[config.mk]
export PLATFORM = asap7
export DESIGN_NAME = div_unit
export DESIGN_NICKNAME = d
export VERILOG_FILES = /design/src/rtl/div_unit.sv
export SDC_FILE = /design/constraint.sdc
export NUM_CORES = 1
export LEC_CHECK = 0
export BUFFER_PORTS_ARGS = -buffer_cell BUFx4_ASAP7_75t_R
export CORE_ASPECT_RATIO = 1.1
export CORE_MARGIN = 1
export CORE_UTILIZATION = 55
export CORNER = TC
export DETAILED_ROUTE_END_ITERATION = 8
export PLACE_DENSITY_LB_ADDON = 0.05
export SYNTH_ARGS = -nofsm -noshare
export SYNTH_HDL_FRONTEND = slang
export SYNTH_SLANG_ARGS = --single-unit
[constraint.sdc]
# times in ps, capacitances in fF
create_clock -name clk -period 420 [get_ports clk]
set_input_delay 21 -clock clk [delete_from_list [all_inputs] [get_ports clk]]
set_output_delay 21 -clock clk [all_outputs]
set_load 5 [all_outputs]
[src/rtl/div_unit.sv]
// Multicycle signed restoring divider (DIV): quotient on lo_out, remainder on hi_out.
// Build option DIV_EARLY_OUT_EN skips the iterations when |dividend| < |divisor|.
module div_unit #(
    parameter int WIDTH = 32
) (
    input  logic                    clk,
    input  logic                    reset,
    input  logic                    div_start,
    input  logic signed [WIDTH-1:0] dividend,
    input  logic signed [WIDTH-1:0] divisor,
    output logic signed [WIDTH-1:0] lo_out,
    output logic signed [WIDTH-1:0] hi_out,
    output logic                    div_done,
    output logic                    div_zero
);

    typedef enum logic [1:0] {IDLE, BUSY, FINISH} state_t;

    localparam int CW = $clog2(WIDTH) + 1;

    state_t           state_q;
    logic [CW-1:0]    cnt_q;
    logic [WIDTH:0]   rem_q;
    logic [WIDTH-1:0] quo_q;
    logic [WIDTH-1:0] dvs_q;
    logic             neg_q_q;
    logic             neg_r_q;
    logic [WIDTH-1:0] lo_q;
    logic [WIDTH-1:0] hi_q;
    logic             done_q;
    logic             zero_q;

    logic [WIDTH+1:0] shift_rem;
    logic [WIDTH:0]   rem_d;
    logic [WIDTH-1:0] quo_d;

    function automatic logic [WIDTH-1:0] magnitude(input logic signed [WIDTH-1:0] v);
        logic [WIDTH-1:0] u;
        u = v;
        return v[WIDTH-1] ? (~u + 1'b1) : u;
    endfunction

    // Two's complement negation truncated to WIDTH, applied only when neg is set.
    function automatic logic [WIDTH-1:0] apply_sign(input logic neg, input logic [WIDTH-1:0] m);
        return neg ? (~m + 1'b1) : m;
    endfunction

    always_comb begin
        shift_rem = {rem_q, quo_q[WIDTH-1]};
        rem_d     = shift_rem[WIDTH:0];
        quo_d     = {quo_q[WIDTH-2:0], 1'b0};
        if (shift_rem >= {2'b00, dvs_q}) begin
            rem_d = (WIDTH+1)'(shift_rem - {2'b00, dvs_q});
            quo_d = {quo_q[WIDTH-2:0], 1'b1};
        end
    end

    always_ff @(posedge clk) begin
        if (reset) begin
            state_q <= IDLE;
            cnt_q   <= '0;
            rem_q   <= '0;
            quo_q   <= '0;
            dvs_q   <= '0;
            neg_q_q <= 1'b0;
            neg_r_q <= 1'b0;
            lo_q    <= '0;
            hi_q    <= '0;
            done_q  <= 1'b0;
            zero_q  <= 1'b0;
        end else begin
            done_q <= 1'b0;
            zero_q <= 1'b0;
            case (state_q)
                IDLE: begin
                    if (div_start) begin
                        if (divisor == '0) begin
                            zero_q <= 1'b1;
                        end else begin
                            dvs_q   <= magnitude(divisor);
                            neg_q_q <= dividend[WIDTH-1] ^ divisor[WIDTH-1];
                            neg_r_q <= dividend[WIDTH-1];
                            cnt_q   <= '0;
`ifdef DIV_EARLY_OUT_EN
                            if (magnitude(dividend) < magnitude(divisor)) begin
                                quo_q   <= '0;
                                rem_q   <= {1'b0, magnitude(dividend)};
                                state_q <= FINISH;
                            end else begin
                                quo_q   <= magnitude(dividend);
                                rem_q   <= '0;
                                state_q <= BUSY;
                            end
`else
                            quo_q   <= magnitude(dividend);
                            rem_q   <= '0;
                            state_q <= BUSY;
`endif
                        end
                    end
                end
                BUSY: begin
                    rem_q <= rem_d;
                    quo_q <= quo_d;
                    cnt_q <= cnt_q + CW'(1);
                    if (cnt_q == CW'(WIDTH - 1)) begin
                        state_q <= FINISH;
                    end
                end
                FINISH: begin
                    // The restored remainder is always below |divisor|, so its low WIDTH bits are exact.
                    lo_q    <= apply_sign(neg_q_q, quo_q);
                    hi_q    <= apply_sign(neg_r_q, rem_q[WIDTH-1:0]);
                    done_q  <= 1'b1;
                    state_q <= IDLE;
                end
                default: state_q <= IDLE;
            endcase
        end
    end

    assign lo_out   = lo_q;
    assign hi_out   = hi_q;
    assign div_done = done_q;
    assign div_zero = zero_q;

endmodule

## Word level (Yosys, flattened, before mapping)

Cells that the tools add are included.

| word-level totals | value |
|---|---|
| flip-flop bits (word level) | 173 |
| output and inout bits | 66 |

| operators by class | value |
|---|---|
| $add $sub $neg | 6 |
| $lt $le $gt $ge | 1 |
| eq/ne operators | 6 |
| multiplexer cells | 21 |
| bitwise operators | 8 |
| reduce and logical (&&, ||, !) cells | 7 |

Operators with widths:

| kind | number |
|---|---|
| $mux W32 | 6 |
| $add A32 B1 Y32 const B | 4 |
| $not A32 Y32 | 4 |
| $mux W33 | 3 |
| $pmux W33 S2 | 1 |
| $pmux W32 S2 | 1 |
| $ge A34 B32 Y1 | 1 |
| $sub A33 B32 Y33 | 1 |
| $logic_not A32 Y1 | 1 |
| $mux W6 | 2 |
| $pmux W6 S2 | 1 |
| $reduce_and A3 Y1 | 3 |
| $add A6 B1 Y6 const B | 1 |
| $eq A6 B5 Y1 const B | 1 |
| $mux W2 | 3 |
| $ne A2 B2 Y1 const B | 3 |
| $pmux W2 S2 | 1 |
| $mux W1 | 3 |
| $not A1 Y1 | 3 |
| $reduce_or A3 Y1 | 1 |
| $eq A2 B1 Y1 const B | 1 |
| $eq A2 B2 Y1 const B | 1 |
| $logic_not A2 Y1 | 1 |
| $reduce_bool A2 Y1 | 1 |
| $xor A1 B1 Y1 | 1 |

## Longest topological paths before layout

Gate-level depths: netlist of the first run.

| depth | value |
|---|---|
| word-level depth | 6 |
| depth in mapped cells | 15 |
| gate-level depth less buffers | 12 |

## Worst setup path before layout of the first run

Ideal clock, no wire load.

| timing | value |
|---|---|
| path type | input to register |
| start point | input divisor[4] |
| end point | register quo_q[20] |
| library setup time | 20.6 ps |
| data arrival time | 436.0 ps |
| data required time | 399.4 ps |
| setup slack | -36.6 ps |
| stages on the path | 11 |
| cell sequence | OR5x1 > OR5x1 > OR3x2 > OR3x1 > OR3x2 > OA211x2 > BUFx6f > OR2x6 > BUFx3 > OA222x2 > NOR2x2 |

| on the way | value |
|---|---|
| word-level cells in the longest chain between the ends | 3 |

Ends and longest elaborated chain:

| element | line | source |
|---|---|---|
| start: declaration | 10 | `input logic signed [WIDTH-1:0] divisor,` |
| $logic_not A32 Y1 | 77 | `if (divisor == '0) begin` |
| $ne A2 B2 Y1 (no line) | -- |  |
| $reduce_and A3 Y1 (no line) | -- |  |
| end signal: assignment | 95 | `quo_q <= magnitude(dividend);` |
| end signal: assignment | 104 | `quo_q <= quo_d;` |
| end: declaration | 24 | `logic [WIDTH-1:0] quo_q;` |

Every way passes these cells.
A chain may end at the register's enable or synchronous reset.

## Final worst setup path of the first run

| timing | value |
|---|---|
| start point | register dvs_q[0] |
| end point | register rem_q[10] |

| on the way | value |
|---|---|
| word-level cells in the longest chain between the ends | 3 |
| elaborated cells on any way between the ends | 4 |

Ends and longest elaborated chain:

| element | line | source |
|---|---|---|
| start: declaration | 25 | `logic [WIDTH-1:0] dvs_q;` |
| start signal: assignment | 80 | `dvs_q <= magnitude(divisor);` |
| $sub A33 B32 Y33 / $ge A34 B32 Y1 (equally long branches) | 53, 52 |  |
| $mux W33 * | 52 | `if (shift_rem >= {2'b00, dvs_q}) begin` |
| $pmux W33 S2 * | 74 | `case (state_q)` |
| end signal: assignment | 103 | `rem_q <= rem_d;` |
| end: declaration | 23 | `logic [WIDTH:0] rem_q;` |

Every way passes the cells marked *; elsewhere a longest branch is shown, timed or not.

==> results of run 1 <==
[layer usage]
| layer | share of wire | vias up |
|---|---|---|
| M7 | 0 | - |
| M6 | 0.00047 | 0 |
| M5 | 0.022 | 4 |
| M4 | 0.085 | 101 |
| M3 | 0.50 | 754 |
| M2 | 0.39 | 8018 |
| M1 | - | 5761 |
[final cells by class]
class / count / area share
Multi-Input combinational cell: 1062 / 0.5483
Sequential cell: 173 / 0.2283
Timing Repair Buffer: 342 / 0.1441
Inverter: 151 / 0.03001
Clock buffer: 24 / 0.02453
Tap cell: 142 / 0.01873
Clock inverter: 8 / 0.006067
[state kept, by name, indices dropped and copies added (netlist names)]
| name | cells |
|---|---|
| quo_q | 32 |
| dvs_q | 32 |
| rem_q | 33 |
| lo_out | 32 |
| cnt_q | 6 |
| neg_r_q | 1 |
| div_zero | 1 |
| hi_out | 32 |
| div_done | 1 |
| state_q | 2 |
| neg_q_q | 1 |
[synthesized netlist by cell type (all sizes together)]
| cell | n | share of area |
|---|---|---|
| FA | 1 | 0.0011 |
| AO33 | 1 | 0.00079 |
| NOR3 | 1 | 0.00086 |
| OA21 | 66 | 0.036 |
| NAND3 | 20 | 0.017 |
| OR2 | 15 | 0.0075 |
| OAI22 | 1 | 0.00079 |
| XNOR2 | 141 | 0.12 |
| OR4 | 16 | 0.0088 |
| NAND2 | 76 | 0.036 |
| AO21 | 174 | 0.082 |
| AOI22 | 4 | 0.0031 |
| BUF | 103 | 0.043 |
| AOI21 | 22 | 0.014 |
| AO22 | 7 | 0.0050 |
| MAJ | 12 | 0.0085 |
| AND2 | 83 | 0.040 |
| DFFHQN | 173 | 0.27 |
| OAI21 | 25 | 0.016 |
| OA211 | 109 | 0.069 |
| AND4 | 21 | 0.012 |
| OR5 | 7 | 0.0044 |
| OA222 | 15 | 0.014 |
| AND5 | 8 | 0.0050 |
| AND3 | 50 | 0.024 |
| AO221 | 9 | 0.0071 |
| OA22 | 1 | 0.00079 |
| OR3 | 45 | 0.021 |
| AOI211 | 5 | 0.0047 |
| OA31 | 4 | 0.0047 |
| AOI221 | 5 | 0.0055 |
| AO32 | 40 | 0.026 |
| NOR2 | 40 | 0.020 |
| XOR2 | 37 | 0.032 |
| INV | 151 | 0.036 |
[through the flow]
step           total power [mW]  setup slack, ps
2_1_floorplan             2.445           -20.73
3_3_place_gp              2.827           -17.26
3_5_place_dp              2.836           -21.71
4_1_cts                   3.352           0.7834
5_1_grt                   3.536           -11.22
6_report                  3.433           -4.295
[worst paths after layout]
| check | startpoint | end | slack [ps] |
|---|---|---|---|
| worst max-delay path | dvs_q[0] | rem_q[10] | -4 |
| worst min register to register | quo_q[18] | quo_q[18] | 66 |
| worst min-delay path | divisor[28] | dvs_q[28] | 4 |
| worst max register to register | dvs_q[0] | rem_q[10] | -4 |
[critical path, delay by kind of cell (launching register included)]
family | cells | cell delay, ps
AOI/OAI and AO/OA | 5 | 152
and+or+nand+nor | 3 | 65
adders and majority gates | 2 | 62
DFF | 1 | 57
buffers and inverters | 2 | 43
xor gates and xnor gates | 1 | 33
[cell families (layout without fill, tap and decap cells)]
logic type | count (synthesis) | count (layout) | share of synthesized area
AOI/OAI and AO/OA | 488 | 489 | 0.2893
and+or+nand+nor | 382 | 382 | 0.1969
buffers and inverters | 254 | 525 | 0.07824
xor gates and xnor gates | 178 | 178 | 0.1540
DFF | 173 | 173 | 0.2721
adders and majority gates | 13 | 13 | 0.009593
[what timing repair did]
item / in CTS / in global routing
gates resized for setup: 3 / 7
setup buffers: 5 / 12
setup endpoints to repair: 14 / 25
pin swaps: 4 / 17
hold endpoints to repair: 42 / 3
hold buffers: 48 / 3
gates cloned: 1 / 0
[power by group through the flow]
stage          clock network [mW]  registers [mW]  logic, mW
2_1_floorplan                   0           0.644       1.80
3_3_place_gp                    0           0.654       2.17
3_5_place_dp                    0           0.654       2.18
4_1_cts                     0.498           0.635       2.22
5_1_grt                     0.513           0.638       2.38
6_report                    0.496           0.636       2.30
==> results.ini, run 1 <==
[cells_and_area]
utilization=0.6612
area_growth_pct=19.23
drive_gt1_frac=0.5068
postLayoutCellArea_um2=221.1
final_cell_mix=172 x AO21x1, 171 x DFFHQNx1, 149 x INVx1
final-seq-area_um2=50.48
antennaDiodeCount=0
fin_cells=1902
n_fill_cell=1852
nNetsFinal=1815
final_common_cell=AO21x1
multi_input_area_um2=121.2

[sta]
finalMaxSlewViolations=0
timing.slew.headroom=0.4522
fmax_ghz=2.357
setup_viol=7
hold_violations=0
rsz0062_at_grt=yes
setup_tns_ps=-13.80
worst_slack_ps=-4.295
finalCritPeriodShare=1.010
worstMarginPinSlew_ps=175.3
clock_skew_ps=7.550
timing.hold.ws_ps=4.366
period_needed_ps=424.3

[global_route]
grt_pass1_wl_um=6703
grt_max_degree=122
grt_pass1_vias=13358
grtUsagem3=0.2583
grt_util_all_layers=0.1235
grt_overflow=0
m2_usage=0.2914
top_usage_layer=M2
grt_util_m4=0.02384

[hold_path]
hold_path_depth=4
min_path_type=in -> reg

[job]
maxCapViolCount=0

[worst_setup_path]
required_ps=499
path_class=reg -> reg
reg2regPathDepth=13
path_max_fanout=7
setup.worst_path.start_class=flip-flop
crit_chain=INVx1, AND2x2, FAx1, MAJx2, OA211x2, OAI21x1, AO21x1, NAND2x1, AO21x2, BUFx6f, AND2x4, XNOR2x2, AO32x1
cp_slowest_cell=DFFHQNx1
max_stage_delay_ps=57
arrival_ps=503
end_kind=flip-flop

[power]
netSwitchingPower_mw=1.301
p_int_mw=2.131
p_leak_nw=228.0
clockPowerShare=0.145
combPwrFrac=0.670
netSwitchingFraction=0.3791
power_density_nw_per_um2=15530
ir_drop_mv=7.106
sequentialPowerShare=0.185

[placement]
dp_cells=1802
gp_congestion=0.6037
hpwl_um=3205
dpl-instance-area_um2=208.7
io_buffers=132

[synth]
yosysWarnings=1
ys_types=45
synth.ff_latch_count=173
synthCells=1488
syn_area_um2=185.4
yosysSeqAreaShare=0.2721
syn_nets=1556
syn_area_per_cell_um2=0.1246

[routing]
wire_per_inst_um=2.256
routed_wl_um=4290
drt_iter0_drc=417
wl_m3_um=2160
routedLengthm2_um=1669
vias_per_cell=7.696
vias=14638
drcViolationCount=0
dr.pass1.iters=5
m4WireLength_um=363
drtAntennaViolNets=0

[cts]
cts_buffers=17
clk_pin_slew_worst_paths_ps=20
clock_latency_ps=89
clk_path_buf_depth=2
cts_sinks=173
cts.htree.levels=4
cts_root_buf=BUFx4
cts_tree=done

[floorplanning]
io-pin-count=133
die_x_um=19.51
dieArea_um2=414.6
start_util=0.5546
rows=71
core-area_um2=334.4
die_h_um=21.26

[run_status]
status=finished, violations left
violations=negative setup slack

No activity file was read; power rests on OpenSTA's default activity.
==> inputs of run 2 (changes only) <==
--- a/config.mk
+++ b/config.mk
@@ -12,6 +12,7 @@
 export CORNER = TC
 export DETAILED_ROUTE_END_ITERATION = 8
 export PLACE_DENSITY_LB_ADDON = 0.05
+export SETUP_SLACK_MARGIN = 30.0
 export SYNTH_ARGS = -nofsm -noshare
 export SYNTH_HDL_FRONTEND = slang
 export SYNTH_SLANG_ARGS = --single-unit
==> results.ini, run 2 (synthesis gave the netlist of run 1 again) <==
[run_status]
status=finished, violations left
violations=negative setup slack

[sta]
period_needed_ps=425.7  ; +1.407 ps
fmax_ghz=2.349  ; -0.33%
rsz0062_at_grt=yes
setup_tns_ps=-10.45  ; +3.348 ps
timing.slew.headroom=0.4485  ; -0.003778
worstMarginPinSlew_ps=176.5  ; +1.209 ps
finalMaxSlewViolations=0  ; unchanged
worst_slack_ps=-5.701  ; -1.407 ps
hold_violations=0  ; unchanged
clock_skew_ps=7.551  ; +0.001190 ps
setup_viol=4  ; -3
finalCritPeriodShare=1.014  ; +0.003350

[cells_and_area]
largest_register=rem_q
utilization=0.6693  ; +0.008023
final_common_cell=DFFHQNx1
drive_gt1_frac=0.5163  ; +0.009492
nNetsFinal=1834  ; +1.0%
final_cell_mix=173 x DFFHQNx1, 168 x AO21x1, 155 x BUFx3
postLayoutCellArea_um2=223.8  ; +1.2%
largest_register_ffs=33  ; unchanged
area_growth_pct=20.68
n_fill_cell=1841  ; -0.59%
antennaDiodeCount=0  ; unchanged

[worst_setup_path]
required_ps=501  ; +2 ps
worstSetupEndpoint=rem_q[21]
max_stage_delay_ps=72  ; +15 ps
end_kind=flip-flop
crit_start=rem_q[3]
rr_endpoint=rem_q[21]
cp_slowest_cell=DFFHQNx1
crit_chain=XNOR2x2, AND4x1, AND5x1, AND4x1, OR5x1, AO21x2, BUFx6f, AND3x1, XNOR2x2, AO32x2
path_class=reg -> reg
path_max_fanout=8  ; +1
reg2regPathDepth=10  ; -3
worst-path-buf-inv=1  ; -1
arrival_ps=507  ; +3 ps
rrSetupSlack_ps=-6  ; about the same
path_depth=10  ; -3
cp_top_family=simple AND/OR/NAND/NOR gates
r2r-start=rem_q[3]
setup.worst_path.start_class=flip-flop

[cts]
cts.htree.levels=4  ; unchanged
clk_path_buf_depth=2  ; unchanged
clk_pin_slew_worst_paths_ps=20  ; about the same
clock_latency_ps=89  ; about the same
cts_tree=done
cts_buffers=17  ; unchanged
cts_root_buf=BUFx4
cts_sinks=173  ; unchanged

[placement]
dpl-instance-area_um2=209.4  ; +0.34%
post-place-ws_ps=-36.00  ; -14.30 ps
gp_congestion=0.6271  ; +3.9%
io_buffers=132  ; unchanged
hpwl_um=3142  ; -2.0%

[power]
clockPowerShare=0.120  ; -0.025
p_int_mw=2.244  ; +5.3%
power_density_nw_per_um2=16060  ; +3.4%
p_leak_nw=232.2  ; +1.8%
netSwitchingPower_mw=1.350  ; +3.7%
combPwrFrac=0.702  ; +0.032
sequentialPowerShare=0.177  ; -0.008
ir_drop_mv=7.862  ; +11%
netSwitchingFraction=0.3756  ; -0.003515

[routing]
drt_iter0_drc=418  ; +0.24%
routed_wl_um=4262  ; -0.65%
drtAntennaViolNets=0  ; unchanged
dr.pass1.iters=4  ; -1
vias=14535  ; -0.70%
vias_per_cell=7.570  ; -1.6%
wire_per_inst_um=2.220  ; -1.6%
drcViolationCount=0  ; unchanged

[floorplanning]
die_h_um=21.26  ; unchanged
rows=71  ; unchanged
core-area_um2=334.4  ; unchanged
die_x_um=19.51  ; unchanged
io-pin-count=133  ; unchanged
start_util=0.5546  ; unchanged
dieArea_um2=414.6  ; unchanged

[hold_path]
min_path_type=in -> reg
hold_path_depth=4  ; unchanged

[global_route]
grt_util_all_layers=0.1226  ; -0.0008967
grt_pass1_vias=13318  ; -0.30%
grt_pass1_wl_um=6630  ; -1.1%
grt_max_degree=122  ; unchanged
grt_overflow=0  ; unchanged

[job]
maxCapViolCount=0  ; unchanged

run 2: changes by cell type in the layout (fill, tap and decap cells not counted), moves of 3 or more:
cell     before  now
AND3x2        3    0
AND3x4        1    5
AND5x1        7    4
AND5x2        1    4
AO21x1      172  168
AO21x2        3    6
BUFx12f       0    3
BUFx24        4    1
BUFx3       146  155
BUFx6f       13   20
run 2: timing repair:
item / in CTS / in global routing
endpoints found under the setup margin: 42 / 44
resized for setup: 18 / 16
endpoints found under the hold margin: 42 / 3
cloned: 1 / 1
pin swaps: 45 / 50
hold buffers: 48 / 3
setup buffers: 20 / 16
run 2: per-layer routing:
layer / track usage / up-vias / part of all wire / routed length, um
M2: 0.2877 / 7907 / 0.40 / 1687
M3: 0.2550 / 736 / 0.50 / 2126
M5: 0.02525 / 0 / 0.023 / 97
M4: 0.02571 / 96 / 0.082 / 351
M6: 0 / 0 / 0 / 0
M1: - / 5796 / - / -
M7: 0 / - / 0 / 0
run 2: layout make-up:
class / instances / area [um2] / area share
multi-input cells: 1061 / 122.3 / 0.5466
flip-flops and latches: 173 / 50.45 / 0.2254
repair buffers: 362 / 34.53 / 0.1543
inverters: 151 / 6.634 / 0.02965
well taps: 142 / 4.141 / 0.01850
clock buffers: 20 / 4.126 / 0.01844
clock inverters: 11 / 1.589 / 0.007102
run 2: worst min path at each step:
stage                       startpoint   endpoint  slack, ps
after floorplan              div_start   div_zero         31
after global placement       div_start   div_zero         59
after detailed placement     div_start   div_zero         58
after CTS                  divisor[26]  dvs_q[26]        0.4
after global routing      dividend[23]  quo_q[23]        0.6
final                     dividend[23]  quo_q[23]          4
run 2: tightest hold or removal path, cell delays in order:
cell	delay [ps]
BUFx4	20
XOR2x2	26
AO221x1	22
AND2x2	18
run 2: through the flow:
| step | instances | total power, mW | hold slack (ps) |
|---|---|---|---|
| 2_1_floorplan | 1488 | 2.486 | 30.55 |
| 3_3_place_gp | 1800 | 2.846 | 58.54 |
| 3_5_place_dp | 1800 | 2.856 | 58.28 |
| 4_1_cts | 1900 | 3.465 | 0.3788 |
| 5_1_grt | 1920 | 3.700 | 0.6129 |
| 6_report | 1920 | 3.594 | 3.968 |
run 2: power by group through the flow:
stage	combinational [mW]	clock [mW]	sequential (mW)
2_1_floorplan	1.84	0	0.645
3_3_place_gp	2.19	0	0.655
3_5_place_dp	2.20	0	0.655
4_1_cts	2.39	0.435	0.637
5_1_grt	2.61	0.448	0.640
6_report	2.52	0.432	0.638
==> inputs of run 3 (changes only) <==
--- a/config.mk
+++ b/config.mk
@@ -8,11 +8,12 @@
 export BUFFER_PORTS_ARGS = -buffer_cell BUFx4_ASAP7_75t_R
 export CORE_ASPECT_RATIO = 1.1
 export CORE_MARGIN = 1
-export CORE_UTILIZATION = 55
+export CORE_UTILIZATION = 40
 export CORNER = TC
 export DETAILED_ROUTE_END_ITERATION = 8
 export PLACE_DENSITY_LB_ADDON = 0.05
 export SETUP_SLACK_MARGIN = 30.0
+export SKIP_CTS_REPAIR_TIMING = 1
 export SYNTH_ARGS = -nofsm -noshare
 export SYNTH_HDL_FRONTEND = slang
 export SYNTH_SLANG_ARGS = --single-unit
==> results.ini, run 3 (synthesis gave the netlist of run 1 again) <==
[run_status]
status=finished, final reports clean

[cells_and_area]
largest_register_ffs=33  ; unchanged
largest_register=rem_q
area_growth_pct=21.60
final_cell_mix=172 x DFFHQNx1, 169 x BUFx3, 167 x AO21x1
antennaDiodeCount=0  ; unchanged
final_common_cell=DFFHQNx1
fin_cells=1937  ; +0.89%
drive_gt1_frac=0.5161  ; about the same
nNetsFinal=1827  ; -0.38%

[worst_setup_path]
arrival_ps=491  ; -16 ps
required_ps=491  ; -10 ps
path_max_fanout=8  ; unchanged
crit_chain=XNOR2x2, AND2x2, AND3x1, AND2x2, AND4x1, OR5x1, AO21x2, BUFx6f, NAND2x2, XNOR2x2, AO32x1
end_kind=flip-flop
max_stage_delay_ps=58  ; -14 ps
cp_top_family=simple AND/OR/NAND/NOR gates
worst-path-buf-inv=1  ; unchanged
path_class=reg -> reg
setup.worst_path.start_class=flip-flop
cp_slowest_cell=DFFHQNx1

[power]
power_density_nw_per_um2=16470  ; +2.5%
p_int_mw=2.346  ; +4.5%
combPwrFrac=0.681  ; -0.021
netSwitchingFraction=0.3682  ; -0.007380
clockPowerShare=0.146  ; +0.026
p_leak_nw=236.8  ; +2.0%
netSwitchingPower_mw=1.367  ; +1.3%
ir_drop_mv=6.880  ; -12%
sequentialPowerShare=0.173  ; -0.004

[placement]
io_buffers=132  ; unchanged
dp_cells=1842  ; +2.3%
post-place-ws_ps=-40.92  ; -4.913 ps
hpwl_um=3455  ; +9.9%
gp_congestion=0.5792  ; -7.6%

[sta]
worstMarginPinSlew_ps=177.7  ; +1.243 ps
clock_skew_ps=10.06  ; +2.509 ps
timing.slew.headroom=0.4446  ; -0.003885
finalCritPeriodShare=0.9997  ; -0.01392
period_needed_ps=419.9  ; -5.847 ps
setup_viol=0  ; -4
finalMaxSlewViolations=0  ; unchanged
fmax_ghz=2.382  ; +1.4%
worst_slack_ps=0.1456  ; +5.847 ps
rsz0062_at_grt=yes
hold_violations=0  ; unchanged

[global_route]
grt_max_degree=65  ; -47%
grt_util_all_layers=0.09910  ; -0.02352
grt_overflow=0  ; unchanged
grt_pass1_vias=12958  ; -2.7%
grt_pass1_wl_um=6968  ; +5.1%

[routing]
dr.pass1.iters=4  ; unchanged
wire_per_inst_um=2.411  ; +8.6%
routedLengthm2_um=1983  ; +18%
drtAntennaViolNets=0  ; unchanged
drcViolationCount=0  ; unchanged
vias=14585  ; +0.34%
m4WireLength_um=295  ; -16%
wl_m3_um=2280  ; +7.2%
vias_per_cell=7.530  ; -0.54%
routed_wl_um=4671  ; +9.6%
drt_iter0_drc=294  ; -30%

[hold_path]
min_path_type=in -> reg

[floorplanning]
dieArea_um2=553.8  ; +34%
io-pin-count=133  ; unchanged
core-area_um2=458.6  ; +37%
start_util=0.4043  ; -0.1503
die_h_um=24.58  ; +16%
die_x_um=22.53  ; +15%
rows=83  ; +17%

[cts]
cts_tree=done
cts_buffers=17  ; unchanged
cts_sinks=173  ; unchanged
clk_pin_slew_worst_paths_ps=14  ; -6 ps
cts.htree.levels=4  ; unchanged
clk_path_buf_depth=2  ; unchanged
clock_latency_ps=84  ; -5 ps
cts_root_buf=BUFx8

[job]
maxCapViolCount=0  ; unchanged

## run 3: cell count changes in the layout (fill, tap and decap cells not counted), moves of 2 or more
cell | before | now
BUFx4f | 1 | 5
BUFx16f | 0 | 16
CKINVDCx5p33 | 2 | 0
BUFx4 | 133 | 129
BUFx2 | 52 | 34
AO21x2 | 6 | 8
BUFx3 | 155 | 169
BUFx10 | 17 | 1
INVx6 | 3 | 0
## run 3: power by group through the flow
stage / Combinational, mW / Sequential (mW) / Clock (mW)
global route: 2.63 / 0.644 / 0.566
finish: 2.53 / 0.641 / 0.543
floorplan: 1.84 / 0.645 / 0
CTS: 2.22 / 0.640 / 0.549
detailed placement: 2.22 / 0.654 / 0
global placement: 2.21 / 0.654 / 0
## run 3: final timing paths
| path | start | to | slack [ps] | cells after the start |
|---|---|---|---|---|
| hold reg to reg | quo_q[15] | quo_q[15] | 65 | 1 |
| hold / removal | dividend[16] | quo_q[16] | 4 | 5 |
| setup / recovery | dvs_q[17] | rem_q[5] | 0.1 | 11 |
| setup reg to reg | dvs_q[17] | rem_q[5] | 0.1 | 11 |
## run 3: routing by layer
layer  global-route usage  vias up  share of wire
M7                      0        -              0
M6                      0        0              0
M5                0.02389        0          0.024
M4                0.02169       95          0.063
M3                 0.1975      614           0.49
M2                 0.2383     8092           0.42
M1                      -     5784              -
## run 3: cell type report
cell class	instances	area, um2
fill	2446	233.2
multi-input combinational	1062	122.4
sequential	173	50.46
timing repair buffer	354	34.12
inverter	151	6.634
clock buffer	24	6.401
tap	166	4.841
clock inverter	7	0.6269
## run 3: metrics by stage
step	util	total power, mW	hold slack [ps]	setup TNS [ps]	area [um2]
floorplan	-	2.486	30.55	-1110	187.6
global placement	0.4615	2.864	58.54	-941.4	211.6
detailed placement	0.4615	2.870	58.35	-1103	211.6
CTS	0.4768	3.410	-29.72	-168.8	218.7
global route	0.4916	3.837	0.02311	-143.6	225.5
finish	0.4916	3.713	4.272	0	225.5
## run 3: worst reg2reg max path, delay by kind of cell (launching register included)
kind	cells	stage delay (ps)
compound gates	2	73
simple gates	6	167
buf+inv	1	31
flops	1	58
xor+xnor	2	79
